<file path="src/rtl/controle_pkg.sv">
// Shared definitions for the parametrised tic-tac-toe game controller:
// state encoding (equal to db_estado) and the width helper for the player index.
package controle_pkg;

  localparam int unsigned EstadoW = 4;

  typedef enum logic [EstadoW-1:0] {
    StInicial           = 4'h0,
    StPreparacao        = 4'h1,
    StJogaMacro         = 4'h2,
    StRegistraMacro     = 4'h3,
    StValidaMacro       = 4'h4,
    StJogaMicro         = 4'h5,
    StRegistraMicro     = 4'h6,
    StValidaMicro       = 4'h7,
    StRegistraJogada    = 4'h8,
    StVerificaMacro     = 4'h9,
    StRegistraResultado = 4'hA,
    StVerificaTabuleiro = 4'hB,
    StTrocaJogador      = 4'hC,
    StDecideMacro       = 4'hD,
    StTimeout           = 4'hE,
    StFim               = 4'hF
  } estado_e;

  function automatic int unsigned jogador_w(input int unsigned n);
    return (n > 1) ? $clog2(n) : 1;
  endfunction

endpackage

</file>
<file path="src/rtl/unidade_controle_param_if.sv">
// Handshake bundle between the game controller and its datapath / player inputs.
interface unidade_controle_param_if import controle_pkg::*; #(
  parameter int unsigned N_JOGADORES = 2
) ();

  localparam int unsigned JogW = jogador_w(N_JOGADORES);

  logic                iniciar;
  logic                tem_jogada;
  logic                fim_jogo;
  logic                macro_vencida;
  logic                micro_jogada;
  logic [JogW-1:0]     jogador;
  logic                sinal_macro;
  logic                sinal_valida_macro;
  logic                zeraR_macro;
  logic                zeraR_micro;
  logic                zeraEdge;
  logic                zeraRAM;
  logic                registraR_macro;
  logic                registraR_micro;
  logic                we_board;
  logic                we_board_state;
  logic                pronto;
  logic                jogar_macro;
  logic                jogar_micro;
  logic                timeout_flag;
  logic [EstadoW-1:0]  db_estado;

  modport master (
    output iniciar, tem_jogada, fim_jogo, macro_vencida, micro_jogada,
    input  jogador, sinal_macro, sinal_valida_macro, zeraR_macro, zeraR_micro, zeraEdge,
           zeraRAM, registraR_macro, registraR_micro, we_board, we_board_state, pronto,
           jogar_macro, jogar_micro, timeout_flag, db_estado
  );

  modport slave (
    input  iniciar, tem_jogada, fim_jogo, macro_vencida, micro_jogada,
    output jogador, sinal_macro, sinal_valida_macro, zeraR_macro, zeraR_micro, zeraEdge,
           zeraRAM, registraR_macro, registraR_micro, we_board, we_board_state, pronto,
           jogar_macro, jogar_micro, timeout_flag, db_estado
  );

endinterface

</file>
<file path="src/rtl/contador_param.sv">
// Up-counter with synchronous clear that holds at its terminal value and flags it.
module contador_param #(
  parameter int unsigned Terminal = 3,
  parameter int unsigned Width    = (Terminal > 0) ? $clog2(Terminal + 1) : 1
) (
  input  logic clock,
  input  logic reset,
  input  logic zera,
  input  logic conta,
  output logic fim
);

  localparam logic [Width-1:0] TermVal = Width'(Terminal);

  logic [Width-1:0] cnt_q, cnt_d;

  assign fim = (cnt_q == TermVal);

  // Holding at terminal keeps the flag asserted while waiting for a late input.
  always_comb begin
    cnt_d = cnt_q;
    if (zera) begin
      cnt_d = '0;
    end else if (conta && !fim) begin
      cnt_d = cnt_q + 1'b1;
    end
  end

  always_ff @(posedge clock or negedge reset) begin
    if (!reset) begin
      cnt_q <= '0;
    end else begin
      cnt_q <= cnt_d;
    end
  end

endmodule

</file>
<file path="src/rtl/unidade_controle_param.sv">
// Moore controller for N-player ultimate tic-tac-toe with internal settle/validation
// timers and a per-move forfeit timeout.
module unidade_controle_param import controle_pkg::*; #(
  parameter int unsigned N_JOGADORES = 2,
  parameter int unsigned T_ESPERA    = 4,
  parameter int unsigned T_VALIDA    = 8,
  parameter int unsigned T_TIMEOUT   = 1000,
  parameter bit          TIMEOUT_EN  = 1'b1
) (
  input logic                     clock,
  input logic                     reset,
  unidade_controle_param_if.slave ctl
);

  localparam int unsigned JogW = jogador_w(N_JOGADORES);
  localparam logic [JogW-1:0] JogMax = JogW'(N_JOGADORES - 1);

  estado_e         estado_q, estado_d;
  logic [JogW-1:0] jogador_q, jogador_d;
  logic            macro_ok_q, macro_ok_d;
  logic            pulou_q, pulou_d;
  logic            fim_s, fim_t, fim_to, expira, muda;
  logic            conta_s, conta_t, conta_to;

  assign muda     = (estado_d != estado_q);
  assign conta_to = (estado_q == StJogaMacro) || (estado_q == StJogaMicro);
  assign conta_s  = conta_to || (estado_q == StRegistraJogada) ||
                    (estado_q == StRegistraResultado) || (estado_q == StTrocaJogador);
  assign conta_t  = (estado_q == StValidaMacro) || (estado_q == StValidaMicro) ||
                    (estado_q == StFim);
  assign expira   = TIMEOUT_EN && fim_to;

  contador_param #(.Terminal(T_ESPERA - 1)) u_cnt_s (
    .clock (clock),
    .reset (reset),
    .zera  (muda),
    .conta (conta_s),
    .fim   (fim_s)
  );

  contador_param #(.Terminal(T_VALIDA - 1)) u_cnt_t (
    .clock (clock),
    .reset (reset),
    .zera  (muda),
    .conta (conta_t),
    .fim   (fim_t)
  );

  contador_param #(.Terminal(T_TIMEOUT - 1)) u_cnt_to (
    .clock (clock),
    .reset (reset),
    .zera  (muda),
    .conta (conta_to),
    .fim   (fim_to)
  );

  always_comb begin
    estado_d   = estado_q;
    jogador_d  = jogador_q;
    macro_ok_d = macro_ok_q;
    pulou_d    = pulou_q;
    unique case (estado_q)
      StInicial: if (ctl.iniciar) begin
        estado_d  = StPreparacao;
        jogador_d = '0;
      end
      StPreparacao: begin
        estado_d   = StJogaMacro;
        macro_ok_d = 1'b0;
      end
      StJogaMacro: begin
        if (expira) estado_d = StTimeout;
        else if (fim_s && ctl.tem_jogada) estado_d = StRegistraMacro;
      end
      StRegistraMacro: estado_d = StValidaMacro;
      StValidaMacro: if (fim_t) begin
        if (ctl.macro_vencida) begin
          estado_d = StPreparacao;
        end else begin
          estado_d   = StJogaMicro;
          macro_ok_d = 1'b1;
        end
      end
      StJogaMicro: begin
        if (expira) estado_d = StTimeout;
        else if (fim_s && ctl.tem_jogada) estado_d = StRegistraMicro;
      end
      StRegistraMicro: estado_d = StValidaMicro;
      StValidaMicro: if (fim_t) begin
        estado_d = ctl.micro_jogada ? StJogaMicro : StRegistraJogada;
      end
      StRegistraJogada: if (fim_s) estado_d = StVerificaMacro;
      StVerificaMacro: estado_d = StRegistraResultado;
      StRegistraResultado: if (fim_s) estado_d = StVerificaTabuleiro;
      StVerificaTabuleiro: estado_d = ctl.fim_jogo ? StFim : StTrocaJogador;
      StTrocaJogador: if (fim_s) estado_d = StDecideMacro;
      StDecideMacro: begin
        // After a forfeit the next player keeps the macro already chosen, if any.
        if (pulou_q) begin
          estado_d = macro_ok_q ? StJogaMicro : StPreparacao;
          pulou_d  = 1'b0;
        end else begin
          estado_d = ctl.macro_vencida ? StPreparacao : StJogaMicro;
        end
      end
      StTimeout: begin
        estado_d = StTrocaJogador;
        pulou_d  = 1'b1;
      end
      StFim: if (fim_t && ctl.iniciar) estado_d = StInicial;
    endcase
    if ((estado_d == StTrocaJogador) && (estado_q != StTrocaJogador)) begin
      jogador_d = (jogador_q == JogMax) ? '0 : jogador_q + 1'b1;
    end
  end

  always_ff @(posedge clock or negedge reset) begin
    if (!reset) begin
      estado_q   <= StInicial;
      jogador_q  <= '0;
      macro_ok_q <= 1'b0;
      pulou_q    <= 1'b0;
    end else begin
      estado_q   <= estado_d;
      jogador_q  <= jogador_d;
      macro_ok_q <= macro_ok_d;
      pulou_q    <= pulou_d;
    end
  end

  always_comb begin
    ctl.sinal_macro        = 1'b0;
    ctl.sinal_valida_macro = 1'b0;
    ctl.zeraR_macro        = 1'b0;
    ctl.zeraR_micro        = 1'b0;
    ctl.zeraEdge           = 1'b0;
    ctl.zeraRAM            = 1'b0;
    ctl.registraR_macro    = 1'b0;
    ctl.registraR_micro    = 1'b0;
    ctl.we_board           = 1'b0;
    ctl.we_board_state     = 1'b0;
    ctl.pronto             = 1'b0;
    ctl.jogar_macro        = 1'b0;
    ctl.jogar_micro        = 1'b0;
    ctl.timeout_flag       = 1'b0;
    case (estado_q)
      StInicial: begin
        ctl.zeraR_macro = 1'b1;
        ctl.zeraR_micro = 1'b1;
        ctl.zeraEdge    = 1'b1;
        ctl.zeraRAM     = 1'b1;
      end
      StPreparacao: begin
        ctl.zeraR_macro = 1'b1;
        ctl.zeraR_micro = 1'b1;
      end
      StJogaMacro: begin
        ctl.sinal_macro = 1'b1;
        ctl.jogar_macro = 1'b1;
      end
      StRegistraMacro: begin
        ctl.registraR_macro    = 1'b1;
        ctl.sinal_macro        = 1'b1;
        ctl.sinal_valida_macro = 1'b1;
      end
      StValidaMacro: ctl.sinal_valida_macro = 1'b1;
      StJogaMicro: begin
        ctl.zeraR_micro = 1'b1;
        ctl.jogar_micro = 1'b1;
      end
      StRegistraMicro: ctl.registraR_micro = 1'b1;
      StRegistraJogada: ctl.we_board = 1'b1;
      StRegistraResultado: begin
        ctl.we_board_state     = 1'b1;
        ctl.sinal_valida_macro = 1'b1;
      end
      StDecideMacro: ctl.registraR_macro = !pulou_q;
      StTimeout: ctl.timeout_flag = 1'b1;
      StFim: ctl.pronto = 1'b1;
      default: ;
    endcase
  end

  assign ctl.jogador   = jogador_q;
  assign ctl.db_estado = estado_q;

endmodule

</file>
<file path="src/flat_wrapper.sv">
// flat-port wrapper written by rule: the top's interface ports become plain ports
module unidade_controle_param_flat import controle_pkg::*;
#(
  parameter int unsigned N_JOGADORES = 2,
  parameter int unsigned T_ESPERA    = 4,
  parameter int unsigned T_VALIDA    = 8,
  parameter int unsigned T_TIMEOUT   = 1000,
  parameter bit          TIMEOUT_EN  = 1'b1
)
  (clock, reset, ctl_iniciar, ctl_tem_jogada, ctl_fim_jogo, ctl_macro_vencida, ctl_micro_jogada, ctl_jogador, ctl_sinal_macro, ctl_sinal_valida_macro, ctl_zeraR_macro, ctl_zeraR_micro, ctl_zeraEdge, ctl_zeraRAM, ctl_registraR_macro, ctl_registraR_micro, ctl_we_board, ctl_we_board_state, ctl_pronto, ctl_jogar_macro, ctl_jogar_micro, ctl_timeout_flag, ctl_db_estado);
  unidade_controle_param_if #(.N_JOGADORES(N_JOGADORES)) ctl_i ();
  input logic clock;
  input logic reset;
  input wire logic [$bits(ctl_i.iniciar)-1:0] ctl_iniciar;
  input wire logic [$bits(ctl_i.tem_jogada)-1:0] ctl_tem_jogada;
  input wire logic [$bits(ctl_i.fim_jogo)-1:0] ctl_fim_jogo;
  input wire logic [$bits(ctl_i.macro_vencida)-1:0] ctl_macro_vencida;
  input wire logic [$bits(ctl_i.micro_jogada)-1:0] ctl_micro_jogada;
  output wire logic [$bits(ctl_i.jogador)-1:0] ctl_jogador;
  output wire logic [$bits(ctl_i.sinal_macro)-1:0] ctl_sinal_macro;
  output wire logic [$bits(ctl_i.sinal_valida_macro)-1:0] ctl_sinal_valida_macro;
  output wire logic [$bits(ctl_i.zeraR_macro)-1:0] ctl_zeraR_macro;
  output wire logic [$bits(ctl_i.zeraR_micro)-1:0] ctl_zeraR_micro;
  output wire logic [$bits(ctl_i.zeraEdge)-1:0] ctl_zeraEdge;
  output wire logic [$bits(ctl_i.zeraRAM)-1:0] ctl_zeraRAM;
  output wire logic [$bits(ctl_i.registraR_macro)-1:0] ctl_registraR_macro;
  output wire logic [$bits(ctl_i.registraR_micro)-1:0] ctl_registraR_micro;
  output wire logic [$bits(ctl_i.we_board)-1:0] ctl_we_board;
  output wire logic [$bits(ctl_i.we_board_state)-1:0] ctl_we_board_state;
  output wire logic [$bits(ctl_i.pronto)-1:0] ctl_pronto;
  output wire logic [$bits(ctl_i.jogar_macro)-1:0] ctl_jogar_macro;
  output wire logic [$bits(ctl_i.jogar_micro)-1:0] ctl_jogar_micro;
  output wire logic [$bits(ctl_i.timeout_flag)-1:0] ctl_timeout_flag;
  output wire logic [$bits(ctl_i.db_estado)-1:0] ctl_db_estado;
  assign ctl_i.iniciar = ctl_iniciar;
  assign ctl_i.tem_jogada = ctl_tem_jogada;
  assign ctl_i.fim_jogo = ctl_fim_jogo;
  assign ctl_i.macro_vencida = ctl_macro_vencida;
  assign ctl_i.micro_jogada = ctl_micro_jogada;
  assign ctl_jogador = ctl_i.jogador;
  assign ctl_sinal_macro = ctl_i.sinal_macro;
  assign ctl_sinal_valida_macro = ctl_i.sinal_valida_macro;
  assign ctl_zeraR_macro = ctl_i.zeraR_macro;
  assign ctl_zeraR_micro = ctl_i.zeraR_micro;
  assign ctl_zeraEdge = ctl_i.zeraEdge;
  assign ctl_zeraRAM = ctl_i.zeraRAM;
  assign ctl_registraR_macro = ctl_i.registraR_macro;
  assign ctl_registraR_micro = ctl_i.registraR_micro;
  assign ctl_we_board = ctl_i.we_board;
  assign ctl_we_board_state = ctl_i.we_board_state;
  assign ctl_pronto = ctl_i.pronto;
  assign ctl_jogar_macro = ctl_i.jogar_macro;
  assign ctl_jogar_micro = ctl_i.jogar_micro;
  assign ctl_timeout_flag = ctl_i.timeout_flag;
  assign ctl_db_estado = ctl_i.db_estado;
  unidade_controle_param #(.N_JOGADORES(N_JOGADORES), .T_ESPERA(T_ESPERA), .T_VALIDA(T_VALIDA), .T_TIMEOUT(T_TIMEOUT), .TIMEOUT_EN(TIMEOUT_EN)) u_core (.clock(clock), .reset(reset), .ctl(ctl_i));
endmodule
</file>
<file path="config.mk">
export PLATFORM = asap7
export DESIGN_NAME = unidade_controle_param_flat
export DESIGN_NICKNAME = d
export VERILOG_FILES = /design/src/rtl/controle_pkg.sv /design/src/rtl/unidade_controle_param_if.sv /design/src/rtl/contador_param.sv /design/src/rtl/unidade_controle_param.sv /design/src/flat_wrapper.sv
export SDC_FILE = /design/constraint.sdc
export NUM_CORES = 1
export LEC_CHECK = 0
export ABC_AREA = 1
export BUFFER_PORTS_ARGS = -buffer_cell BUFx3_ASAP7_75t_R
export CORE_MARGIN = 1.5
export CORE_UTILIZATION = 30
export CORNER = WC
export DETAILED_ROUTE_END_ITERATION = 7
export PLACE_DENSITY_LB_ADDON = 0.15
export SLEW_MARGIN = 30
export SYNTH_ARGS = -nofsm -noshare
export SYNTH_HDL_FRONTEND = slang
export SYNTH_HIERARCHICAL = 1
export SYNTH_MINIMUM_KEEP_SIZE = 0
export SYNTH_SLANG_ARGS = --single-unit
</file>
<file path="constraint.sdc">
# times in ps, capacitances in fF
create_clock -name clock -period 867 [get_ports clock]
set_input_delay 173.4 -clock clock [delete_from_list [all_inputs] [get_ports clock]]
set_output_delay 173.4 -clock clock [all_outputs]
set_load 1 [all_outputs]
</file>
Word level (Yosys, flattened, before mapping)
Index checks and enable logic that the tools add are counted.
Word-level totals
  memories: 0
  bits in latches: 0
  output and inout bits: 19
  word-level logic and storage cells: 108
  RAM bits: 0
  register bits after elaboration: 22
  bits in read-only memories: 0
Operators by class
  reductions and logical operators: 30
  bitwise logic cells: 0
  divide/modulo/power cells: 0
  muxes and demuxes: 44
  equality and inequality tests: 23
  $add $sub $neg: 4
  shift operators: 0
  magnitude comparators: 0
  multipliers: 0
Operators with widths (number)
  case mux 4 bit (16 select lines): 1
  2-to-1 mux 4 bit: 13
  == test 4 bit (second input constant): 9
  2-to-1 mux 10 bit: 2
  2-to-1 mux 1 bit: 18
  == test 4 x 3 -> 1 bit (second input constant): 4
  nonzero test 2 bit: 7
  2-to-1 mux 3 bit: 4
  adder 10 x 1 -> 10 bit (second input constant): 1
  == test 10 bit (second input constant): 1
  == test 4 x 2 -> 1 bit (second input constant): 2
  logical AND 1 bit: 6
  logical OR 1 bit: 6
  2-to-1 mux 2 bit: 3
  case mux 1 bit (2 select lines): 3
  OR reduction 3 bit: 2
  == test 4 x 1 -> 1 bit (second input constant): 1
  logical NOT 1 bit: 4
  logical NOT 4 bit: 1
  != test 4 bit: 1
  != test 4 bit (second input constant): 1
  OR reduction 2 bit: 2
  adder 3 x 1 -> 3 bit (second input constant): 1
  == test 3 bit (second input constant): 1
  other kinds (7): 7

Longest topological paths before layout
Gate-level depths: netlist (run 1).
  word-level depth: 9
  mapped depth: 18
  mapped depth without buffers: 17

Cells and area by module
Netlist (run 1), hierarchy kept.
Modules (own cells, without submodules)
  unidade_controle_param: seq. area each 2.654 µm², cells an instance 141, instances 1, area an instance 17.467 µm²
  contador_param (u_core.u_cnt_to): seq. area each 3.791 µm², cells an instance 81, instances 1, area an instance 10.891 µm²
  contador_param (u_core.u_cnt_t): seq. area each 1.137 µm², cells an instance 19, instances 1, area an instance 2.639 µm²
  contador_param (u_core.u_cnt_s): seq. area each 0.758 µm², cells an instance 13, instances 1, area an instance 1.720 µm²

Least setup slack after synthesis (run 1)
OpenSTA, ideal clock, no wires.
  path kind: reg-to-reg
  from: register u_core.u_cnt_to.cnt_q[8]
  to: register u_core.u_cnt_to.cnt_q[7]
  slack: 156.5 ps
  cell stages (with the launch flop): 16
  path buffers: 0
  data arrival time: 672.9 ps
  required time: 829.5 ps
  cells stage by stage: DFFASRHQNx1 > INVx1 > AND4x1 > AND3x1 > AOI21x1 > NAND2x1 > OAI21x1 > NAND2x1 > NOR2x2 > NAND2x1 > AOI21x1 > NAND3x1 > INVx1 > NAND2x2 > INVx3 > OAI21x1
On the way
  word-level cells in the longest chain between the ends: 5
  elaborated cells between the ends (all ways): 9
  classes of those cells: eq/ne: 2; mux: 4; reduce/logical: 3
RTL lines
  from (decl): line contador_param.sv:15  | logic [Width-1:0] cnt_q, cnt_d;
  from (signal assigned): line contador_param.sv:33  | cnt_q <= cnt_d;
  == test 10 bit *: line contador_param.sv:17  | assign fim = (cnt_q == TermVal);
  net u_core.expira: line unidade_controle_param.sv:22  | logic fim_s, fim_t, fim_to, expira, muda;
  2-to-1 mux 4 bit, on equally long branches: line unidade_controle_param.sv:85, unidade_controle_param.sv:72
  case mux 4 bit (16 select lines) *: line unidade_controle_param.sv:62  | unique case (estado_q)
  != test 4 bit *: line unidade_controle_param.sv:25  | assign muda = (estado_d != estado_q);
  net u_core.muda: line unidade_controle_param.sv:22
  2-to-1 mux 10 bit or nonzero test 2 bit (tied branches)
Mark *: on every way through the listed nets, which the timed path passes. The rest lies on a longest branch.
A chain may end at the register's enable or synchronous reset.

Worst setup path in the final report (run 1)
  from: register u_core.u_cnt_to.cnt_q[0]
  to: register u_core.u_cnt_to.cnt_q[6]
On the way
  word-level cells in the longest chain between the ends: 5
  elaborated cells between the ends (all ways): 11
  classes of those cells: add/sub: 1; eq/ne: 2; mux: 5; reduce/logical: 3
RTL lines
  == test 10 bit *: line contador_param.sv:17
  net u_core.expira: line unidade_controle_param.sv:22
  2-to-1 mux 4 bit, on equally long branches: line unidade_controle_param.sv:85, unidade_controle_param.sv:72
  case mux 4 bit (16 select lines) *: line unidade_controle_param.sv:62
  net u_core.estado_d[1]: line unidade_controle_param.sv:18  | estado_e estado_q, estado_d;
  != test 4 bit *: line unidade_controle_param.sv:25
  net u_core.muda: line unidade_controle_param.sv:22
  2-to-1 mux 10 bit or nonzero test 2 bit (tied branches)
Mark *: on every way through the listed nets, which the timed path passes. The rest lies on a longest branch. The select of a mux whose other input is x is not followed.

==> results of run 1 <==
critical path: stages (launching register included):
cell         delay (ps)
DFFASRHQNx1         138
NOR2x2               38
AND2x2               43
AND3x1               56
AOI21x1              27
NAND2x1              25
OAI21x1              24
NAND2x1              28
NOR2x2               37
INVx4                20
NAND2x2              13
AOI21x1              21
NAND3x1              42
INVx1                43
BUFx2                63
OA21x2               45
OAI21x1              18
AOI21x1              24
state kept, by name, summed over array words and instances, names as in the netlist:
signal,cells
u_core/u_cnt_t/cnt_q,3
u_core/u_cnt_to/cnt_q,10
u_core/macro_ok_q,1
u_core/pulou_q,1
u_core/ctl.jogador,1
u_core/u_cnt_s/cnt_q,2
u_core/ctl.db_estado,4
metal layers:
layer,up-vias,track usage (%),part of all wire (%)
M6,0,0,0
M7,-,0,0
M1,853,-,-
M3,51,8.74,48
M2,1166,10.8,45
M4,17,0.989,4.6
M5,0,0.993,2.2
cells by family after synthesis:
| logic type | after synthesis | share of synthesized area (%) |
|---|---|---|
| other | 4 | 0.535 |
| AOI/OAI and AO/OA | 48 | 16.9 |
| xor gates and xnor gates | 4 | 1.96 |
| buffers and inverters | 53 | 12.2 |
| DFF | 22 | 25.5 |
| and+or+nand+nor | 123 | 42.9 |
metrics by stage:
stage	setup slack (ps)	hold slack [ps]
floorplan	157	88.8
global placement	134	91.9
detailed placement	123	94.6
CTS	117	93.1
global route	81.1	93.5
finish	128	91.7
layout make-up:
cell class | instances | area, um2
Multi-Input combinational cell | 175 | 20.2
Sequential cell | 22 | 8.34
Clock buffer | 3 | 0.219
Tap cell | 76 | 2.22
Inverter | 43 | 2.51
Fill cell | 552 | 69.8
Timing Repair Buffer | 32 | 2.73
Tie cell | 22 | 0.962
cell usage after synthesis (all sizes together), types with 3 or more instances:
| library cell | instances |
|---|---|
| NOR3 | 7 |
| INV | 43 |
| AND2 | 10 |
| OR3 | 4 |
| OR2 | 3 |
| OA21 | 3 |
| NOR2 | 44 |
| AO21 | 7 |
| TIEHI | 4 |
| AOI21 | 16 |
| BUF | 10 |
| OAI22 | 3 |
| XOR2 | 3 |
| NAND2 | 41 |
| NAND3 | 11 |
| OAI21 | 13 |
| DFFASRHQN | 22 |
path summary, 6_finish.rpt:
path | start | endpoint | slack, ps | depth (start not counted)
worst max-delay path | u_core/u_cnt_to/cnt_q[0] | u_core/u_cnt_to/cnt_q[6] | 128 | 17
worst min-delay path | u_core/u_cnt_to/cnt_q[6] | u_core/u_cnt_to/cnt_q[6] | 92 | 1
worst max register to register | u_core/u_cnt_to/cnt_q[0] | u_core/u_cnt_to/cnt_q[6] | 128 | 17
worst min register to register | u_core/u_cnt_to/cnt_q[6] | u_core/u_cnt_to/cnt_q[6] | 92 | 1
max in group asynchronous | reset | u_core/ctl.db_estado[0] | 733 | 1
min in group asynchronous | reset | u_core/macro_ok_q | 100 | 1
power by group through the flow:
stage | logic (W) | registers (W) | clock network, W
floorplan | 0.000110 | 0.0000258 | 0
global placement | 0.000124 | 0.0000306 | 0
detailed placement | 0.000126 | 0.0000285 | 0
CTS | 0.000127 | 0.0000280 | 0.0000107
global route | 0.000133 | 0.0000283 | 0.0000114
finish | 0.000124 | 0.0000279 | 0.00000990
==> metrics, run 1 <==
Final Util between 30% and 40%; HP Class register to register; DRT Pass-1 Iters 4; vias 2,087; first-pass GRT wire length approximately 1.0 mm; Post-Place Cells 370; Diodes inserted 0; Initial Utilization a little under a third; post_cts resized 0; final WL 628 um; port buffer count 25; chip height ~13 um; CP Launch Type register; Die Area about 180 um2; leakage power between 300 and 400 nW; Int Pwr between 0.00007 and 0.00008 W; Via density about 5.6; final net count ~310; Clock Pin Slew Worst Setup and Hold Paths 59 ps; kind of critical path register to register; vias in the first global route around 2,000; Tmin final ~740 ps; commonest register cell after synthesis DFFASRHQNx1; TritonCTS clock tree built; share of the synthesized area in the top cell type about a quarter; Synth Register Bits 22; Setup violations, final 0; RSZ-0062 raised after global routing false; CTS Buf Count 3; CTS max path bufs 2; Final Skew about 7.1 ps; H-tree levels 1; Cell Area, Placed between 30 and 40 um2; max_slew headroom 45.6%; routability cong. about 0.54; Final Cell Area about 37 um2; pwr/cell area 4360 nW/um2; Critical Path AT 781 ps; Syn. warnings 36; fin cells 373; share of layout cells above drive strength 1 between 30% and 40%; DR WL M4 approximately 29 um; Syn Inst Count approximately 250; DP HPWL 520 um; Die Width roughly 13 um; CTS Root Cell BUFx2; worst-margin pin slew around 170 ps; Async S/R FF share, synth 100%; synth unique cells 35; Max Slew Vio Count 0; Sw Ratio 56.4%; Skew-Pair Late Insertion Delay slightly above 70 ps; Seq pwr share about 17%; FP Rows 38; setup TNS 0 ps; combinational fraction of design power between 70% and 80%; Netlist Area Pre-Place between 30 and 40 um2; Hold Fails Final Rpt 0; Antenna Nets Post-Route 0; largest net degree at the start of global routing 23; clock share of power between 6 and 7%; Area growth syn-to-layout 13.6%; largest fanout on the critical path 8; Core Area 107 um2; CP required slightly above 900 ps; # hold bufs at CTS 0; setup bufs post-CTS 0; Net Switching between 0.00009 and 0.0001 W; # IOs 26; Tcrit/Tclk final 85.2%; outcome finished, final reports clean; most common cell after layout, fill and taps aside INVx1; VDD IR max 1590 uV; commonest cells after routing, fill and taps aside INVx1, NOR2x1, NAND2x1; total track usage under 10%; synth top area cells DFFASRHQNx1, NAND2x1, NOR2x1, NOR2x2, NAND2x2; Seq/Total Area, Yosys ~25%; clock sinks 22; Avg WL per Cell between 1.5 and 2 um; post-synth top area cell DFFASRHQNx1; Iter 0 DRT Violations 42; total power 0.000162 W; Max Cap Viol 0; DRT M2 WL around 280 um; grt ovf 0; DR WL M3 approximately 300 um; Worst Setup End Kind register; drt drc 0; syn_area_per_cell approximately 0.13 um2; highest clock rate about 1400 MHz
Power figures use the tool's default switching activity.
==> inputs of run 2 (changes only) <==
- clock period: 867 -> 900 ps (I/O delays scaled with it)
==> run 2 against run 1 <==
Against the previous run: combinational power decreased by 6%; maximum frequency decreased by 6.7%; final cell count decreased by 0.54%; non-clock buffer count decreased by 3; global-route usage increased by 0.054 points; clock power increased by 13%; critical path type unchanged; critical endpoint is now u_core/u_cnt_to/cnt_q[9].
==> metrics, run 2 (same netlist as run 1, synthesis figures left out) <==
Tmin final 792 ps (+53.2 ps); vias in the first global route 2,020 (-0.59%); HP Class register to register; pwr/cell area 4230 nW/um2 (-3.1%); share of layout cells above drive strength 1 33.9% (-0.45 points); Seq. cell area 8.34 um2 (unchanged); Skew-Pair Late Insertion Delay 77 ps (+5 ps); Min-Delay Startpoint u_core/u_cnt_to/cnt_q[6]; CP bufs+invs 3 (unchanged); Sw Ratio 57.0% (+0.59 points); Post-Place Cells 367 (-0.81%); Worst R2R Start u_core/u_cnt_to/cnt_q[8]; outcome finished, final reports clean; kind of critical path register to register; chip height 13.4 um (unchanged); final net count 303 (-0.98%); leakage power 395 nW (-0.65%); FP Rows 38 (unchanged); Tcrit/Tclk final 88.0% (+2.8 points); DP HPWL 517 um (-0.48%); Initial Utilization 30.6% (unchanged); crit-path leading delay family simple AND/OR/NAND/NOR gates; largest fanout on the critical path 9 (+1); Critical Path AT 844 ps (+63 ps); routability cong. 0.520 (-3.2%); clock share of power 7.2% (+1.1 points); CP Launch Type register; Clock Pin Slew Worst Setup and Hold Paths 68 ps (+9 ps); VDD IR max 1570 uV (-1.2%); CTS Root Cell BUFx2; Worst Setup End Kind register; area of the multi-input gates 20.2 um2 (unchanged); CTS Buf Count 3 (unchanged); worst-margin pin slew 201 ps (+26.9 ps); Antenna Nets Post-Route 0 (unchanged); slowest stage delay, CP 137 ps (-2 ps); worst hold slack 90.8 ps (-0.945 ps); setup bufs post-CTS 0 (unchanged); Final Skew 8.32 ps (+1.27 ps); clock sinks 22 (unchanged); Iter 0 DRT Violations 42 (unchanged); # hold bufs at CTS 0 (unchanged); max_slew headroom 37.2% (-8.4 points); total track usage 4.49% (+0.054 points); RSZ-0062 raised after global routing false; Die Width 13.4 um (unchanged); Final Cell Area 37.0 um2 (-0.43%); Largest register FFs 10 (unchanged); CP required 952 ps (+43 ps); Avg WL per Cell 1.74 um (+3.1%); commonest cells after routing, fill and taps aside INVx1, NOR2x1, NAND2x1; setup TNS 0 ps (unchanged); port buffer count 25 (unchanged); Via density 5.70 (+1.8%); DRT Pass-1 Iters 2 (-2); fin cells 371 (-0.54%); final WL 644 um (+2.5%); CTS max path bufs 2 (unchanged); Max Slew Vio Count 0 (unchanged); post_cts resized 0 (unchanged); critical path's most frequent cell NAND2x1; critical-path cell list INVx1, AND4x1, AND3x1, AOI21x1, NAND2x1, OAI21x1, NAND2x1, NOR2x2, NAND2x1, AOI21x1, NAND3x1, INVx1, NAND2x2, INVx3, OAI21x1; Core Area 107 um2 (unchanged); Fill cells 549 (-0.54%); largest register by flop count u_core/u_cnt_to/cnt_q; largest net degree at the start of global routing 23 (unchanged); pre-CTS WS 111 ps (-12.8 ps); Max Cap Viol 0 (unchanged); Slowest-stage cell, CP DFFASRHQNx1; # IOs 26 (unchanged); H-tree levels 1 (unchanged); Hold Fails Final Rpt 0 (unchanged); TritonCTS clock tree built; vias 2,113 (+1.2%); drt drc 0 (unchanged); Seq pwr share 18.2% (+1.0 points); highest clock rate 1260 MHz (-6.7%); final worst slack 108 ps (-20.2 ps); grt ovf 0 (unchanged); Area growth syn-to-layout 13.1%; most common cell after layout, fill and taps aside INVx1; Diodes inserted 0 (unchanged); Net Switching 0.0000893 W (-2.5%); combinational fraction of design power 74.6% (-2.1 points); first-pass GRT wire length 1.05 mm (+1.6%); crit path launch u_core/u_cnt_to/cnt_q[8]; Setup violations, final 0 (unchanged); Cell Area, Placed 36.7 um2 (-0.63%); Int Pwr 0.0000669 W (-4.9%); Die Area 181 um2 (unchanged)
==> run 2: cell count changes in the layout (fill, tap and decap cells not counted), sizes merged <==
| cell | change |
|---|---|
| BUF | -3 |
| INV | +1 |
==> run 2: worst reg2reg max path: cells and delay by family (launching register included) <==
| kind | cells | stage delay (ps) |
|---|---|---|
| AOI/OAI and AO/OA | 4 | 107 |
| buffers and inverters | 3 | 166 |
| DFF | 1 | 137 |
| and+or+nand+nor | 8 | 357 |
==> run 2: power by group through the flow <==
| stage | registers (W) | clock network, W | logic [W] |
|---|---|---|---|
| 3_3_place_gp | 0.0000291 | 0 | 0.000118 |
| 5_1_grt | 0.0000290 | 0.0000126 | 0.000124 |
| 4_1_cts | 0.0000286 | 0.0000119 | 0.000118 |
| 3_5_place_dp | 0.0000291 | 0 | 0.000118 |
| 2_1_floorplan | 0.0000249 | 0 | 0.000106 |
| 6_report | 0.0000285 | 0.0000112 | 0.000117 |
==> run 2: worst paths after layout <==
kind,slack (ps),depth (start not counted),to
setup / recovery,108,15,u_core/u_cnt_to/cnt_q[9]
hold / removal,91,1,u_core/u_cnt_to/cnt_q[6]
setup reg to reg,108,15,u_core/u_cnt_to/cnt_q[9]
hold reg to reg,91,1,u_core/u_cnt_to/cnt_q[6]
max in group asynchronous,764,1,u_core/u_cnt_to/cnt_q[6]
min in group asynchronous,98,1,u_core/pulou_q
==> run 2: stage by stage <==
stage / util [%] / power [W]
5_1_grt: 34.6 / 0.000166
2_1_floorplan: - / 0.000131
4_1_cts: 34.6 / 0.000159
3_5_place_dp: 34.3 / 0.000147
3_3_place_gp: 34.3 / 0.000148
6_report: 34.6 / 0.000157
==> run 2: cell type report <==
type | count | share of cell area, %
multi-input combinational | 175 | 54.6
sequential | 22 | 22.5
inverter | 43 | 6.77
timing repair buffer | 29 | 6.73
tap | 76 | 5.99
tie | 22 | 2.60
clock buffer | 3 | 0.591
clock inverter | 1 | 0.197
==> run 2: routing by layer <==
layer,track usage (%),part of all wire (%),vias up,routed length [um]
M7,0,0,-,0
M6,0,0,0,0
M5,0.790,2.0,0,13
M4,1.19,4.8,12,31
M3,8.86,49,61,313
M2,10.9,44,1192,286
M1,-,-,848,-
==> inputs of run 3 (changes only) <==
- CORE_UTILIZATION: 30 -> 35
- CTS_CLUSTER_SIZE: default -> 24
==> run 3 against run 2 <==
Against the previous run: core utilization is 5.9 points higher; register-to-register slack worse by 2 ps; non-clock buffer count stayed put; final area is 0.47% lower.
==> metrics, run 3 (same netlist as run 1, synthesis figures left out) <==
RSZ-0062 raised after global routing false; share of layout cells above drive strength 1 33.9% (unchanged); TritonCTS clock tree built; total track usage 4.75% (+0.26 points); Worst R2R Start u_core/u_cnt_to/cnt_q[8]; vias in the first global route 1,936 (-4.2%); Max Slew Vio Count 0 (unchanged); pwr/cell area 4230 nW/um2 (+0.11%); port buffer count 25 (unchanged); Skew-Pair Late Insertion Delay 75 ps (about the same); Tmin final 794 ps (+2.33 ps); Setup violations, final 0 (unchanged); Die Area 160 um2 (-11%); Max Cap Viol 0 (unchanged); final net count 303 (unchanged); chip height 12.7 um (-5.8%); most common cell after layout, fill and taps aside INVx1; CTS Root Cell BUFx2; max_slew headroom 44.7% (+7.6 points); post_cts resized 0 (unchanged); HP Class register to register; total power 0.000156 W (-0.37%); Iter 0 DRT Violations 50 (+19%); routability cong. 0.546 (+5.0%); Core Area 90.8 um2 (-15%); Critical Path AT 849 ps (+5 ps); DP HPWL 501 um (-3.1%); largest net degree at the start of global routing 23 (unchanged); area of the multi-input gates 20.2 um2 (unchanged); crit path launch u_core/u_cnt_to/cnt_q[8]; highest clock rate 1260 MHz (-0.29%); grt ovf 0 (unchanged); leakage power 395 nW (about the same); FP Rows 35 (-7.9%); Seq. cell area 8.34 um2 (unchanged); DRT Pass-1 Iters 2 (unchanged); CP Launch Type register; Largest register FFs 10 (unchanged); largest fanout on the critical path 9 (unchanged); setup TNS 0 ps (unchanged); vias 2,038 (-3.5%); Final Skew 8.64 ps (+0.316 ps); Diodes inserted 0 (unchanged); CTS max path bufs 2 (unchanged); drt drc 0 (unchanged); commonest cells after routing, fill and taps aside INVx1, NOR2x1, NAND2x1; # IOs 26 (unchanged); CP required 954 ps (+3 ps); H-tree levels 1 (unchanged); Initial Utilization 36.0% (+5.4 points); outcome finished, final reports clean; Min-Delay Startpoint u_core/u_cnt_to/cnt_q[6]; Avg WL per Cell 1.69 um (-2.8%); final WL 616 um (-4.3%); Die Width 12.7 um (-5.8%); Tcrit/Tclk final 88.3% (+0.26 points); clock sinks 22 (unchanged); VDD IR max 1280 uV (-19%); Area growth syn-to-layout 12.6%; Via density 5.58 (-2.0%); Hold Fails Final Rpt 0 (unchanged); Worst Setup End Kind register; CTS Buf Count 3 (unchanged); setup bufs post-CTS 0 (unchanged); Antenna Nets Post-Route 0 (unchanged); Fill cells 500 (-8.9%); Clock Pin Slew Worst Setup and Hold Paths 65 ps (-2 ps); first-pass GRT wire length 996 um (-5.1%); # hold bufs at CTS 0 (unchanged); kind of critical path register to register; worst-margin pin slew 177 ps (-24.3 ps); Final Util 40.6% (+5.9 points); largest register by flop count u_core/u_cnt_to/cnt_q
## run 3: cell counts in the layout (fill, tap and decap cells not counted)
Identical to the previous run, type by type.
## run 3: routing by layer
layer	GRT usage [%]	vias up	routed length (um)
M2	11.3	1121	274
M7	0	-	0
M1	-	848	-
M5	0.829	0	8
M6	0	0	0
M3	9.60	57	306
M4	1.22	12	27
## run 3: final cells by class
class                      instances  share of cell area (%)
clock buffer                       3                   0.594
clock inverter                     1                   0.198
inverter                          43                    6.81
multi-input combinational        175                    54.8
sequential                        22                    22.6
tap                               70                    5.54
tie                               22                    2.61
timing repair buffer              29                    6.77
## run 3: final timing paths
check | slack (ps) | cells after the start | end
setup reg to reg | 106 | 15 | u_core/u_cnt_to/cnt_q[9]
hold reg to reg | 90 | 1 | u_core/u_cnt_to/cnt_q[6]
hold / removal | 90 | 1 | u_core/u_cnt_to/cnt_q[6]
setup / recovery | 106 | 15 | u_core/u_cnt_to/cnt_q[9]
min in group asynchronous | 99 | 1 | u_core/pulou_q
max in group asynchronous | 763 | 1 | u_core/u_cnt_s/cnt_q[1]
## run 3: where the power goes
group	total (W)	switching, W	internal (W)
registers	0.0000266	0.00000591	0.0000207
logic	0.000118	0.0000751	0.0000430
clock network	0.0000109	0.00000776	0.00000312
total	0.000156	0.0000888	0.0000668
## run 3: through the flow
step	hold slack [ps]	instance area (um2)	setup WS (ps)	instances
5_1_grt	94.1	36.8	70.8	365
3_5_place_dp	92.9	36.6	108	361
2_1_floorplan	88.8	33.5	190	272
6_report	90.1	36.8	106	365
4_1_cts	90.8	36.8	104	365
3_3_place_gp	94.2	36.6	123	361
## run 3: critical path: stages, from the launching register on
cell	delay (ps)
DFFASRHQNx1	137
INVx1	40
AND4x1	49
AND3x1	55
AOI21x1	28
NAND2x1	26
OAI21x1	26
NAND2x1	28
NOR2x2	37
NAND2x1	28
AOI21x1	28
NAND3x1	64
INVx1	98
NAND2x2	69
INVx3	30
OAI21x1	24
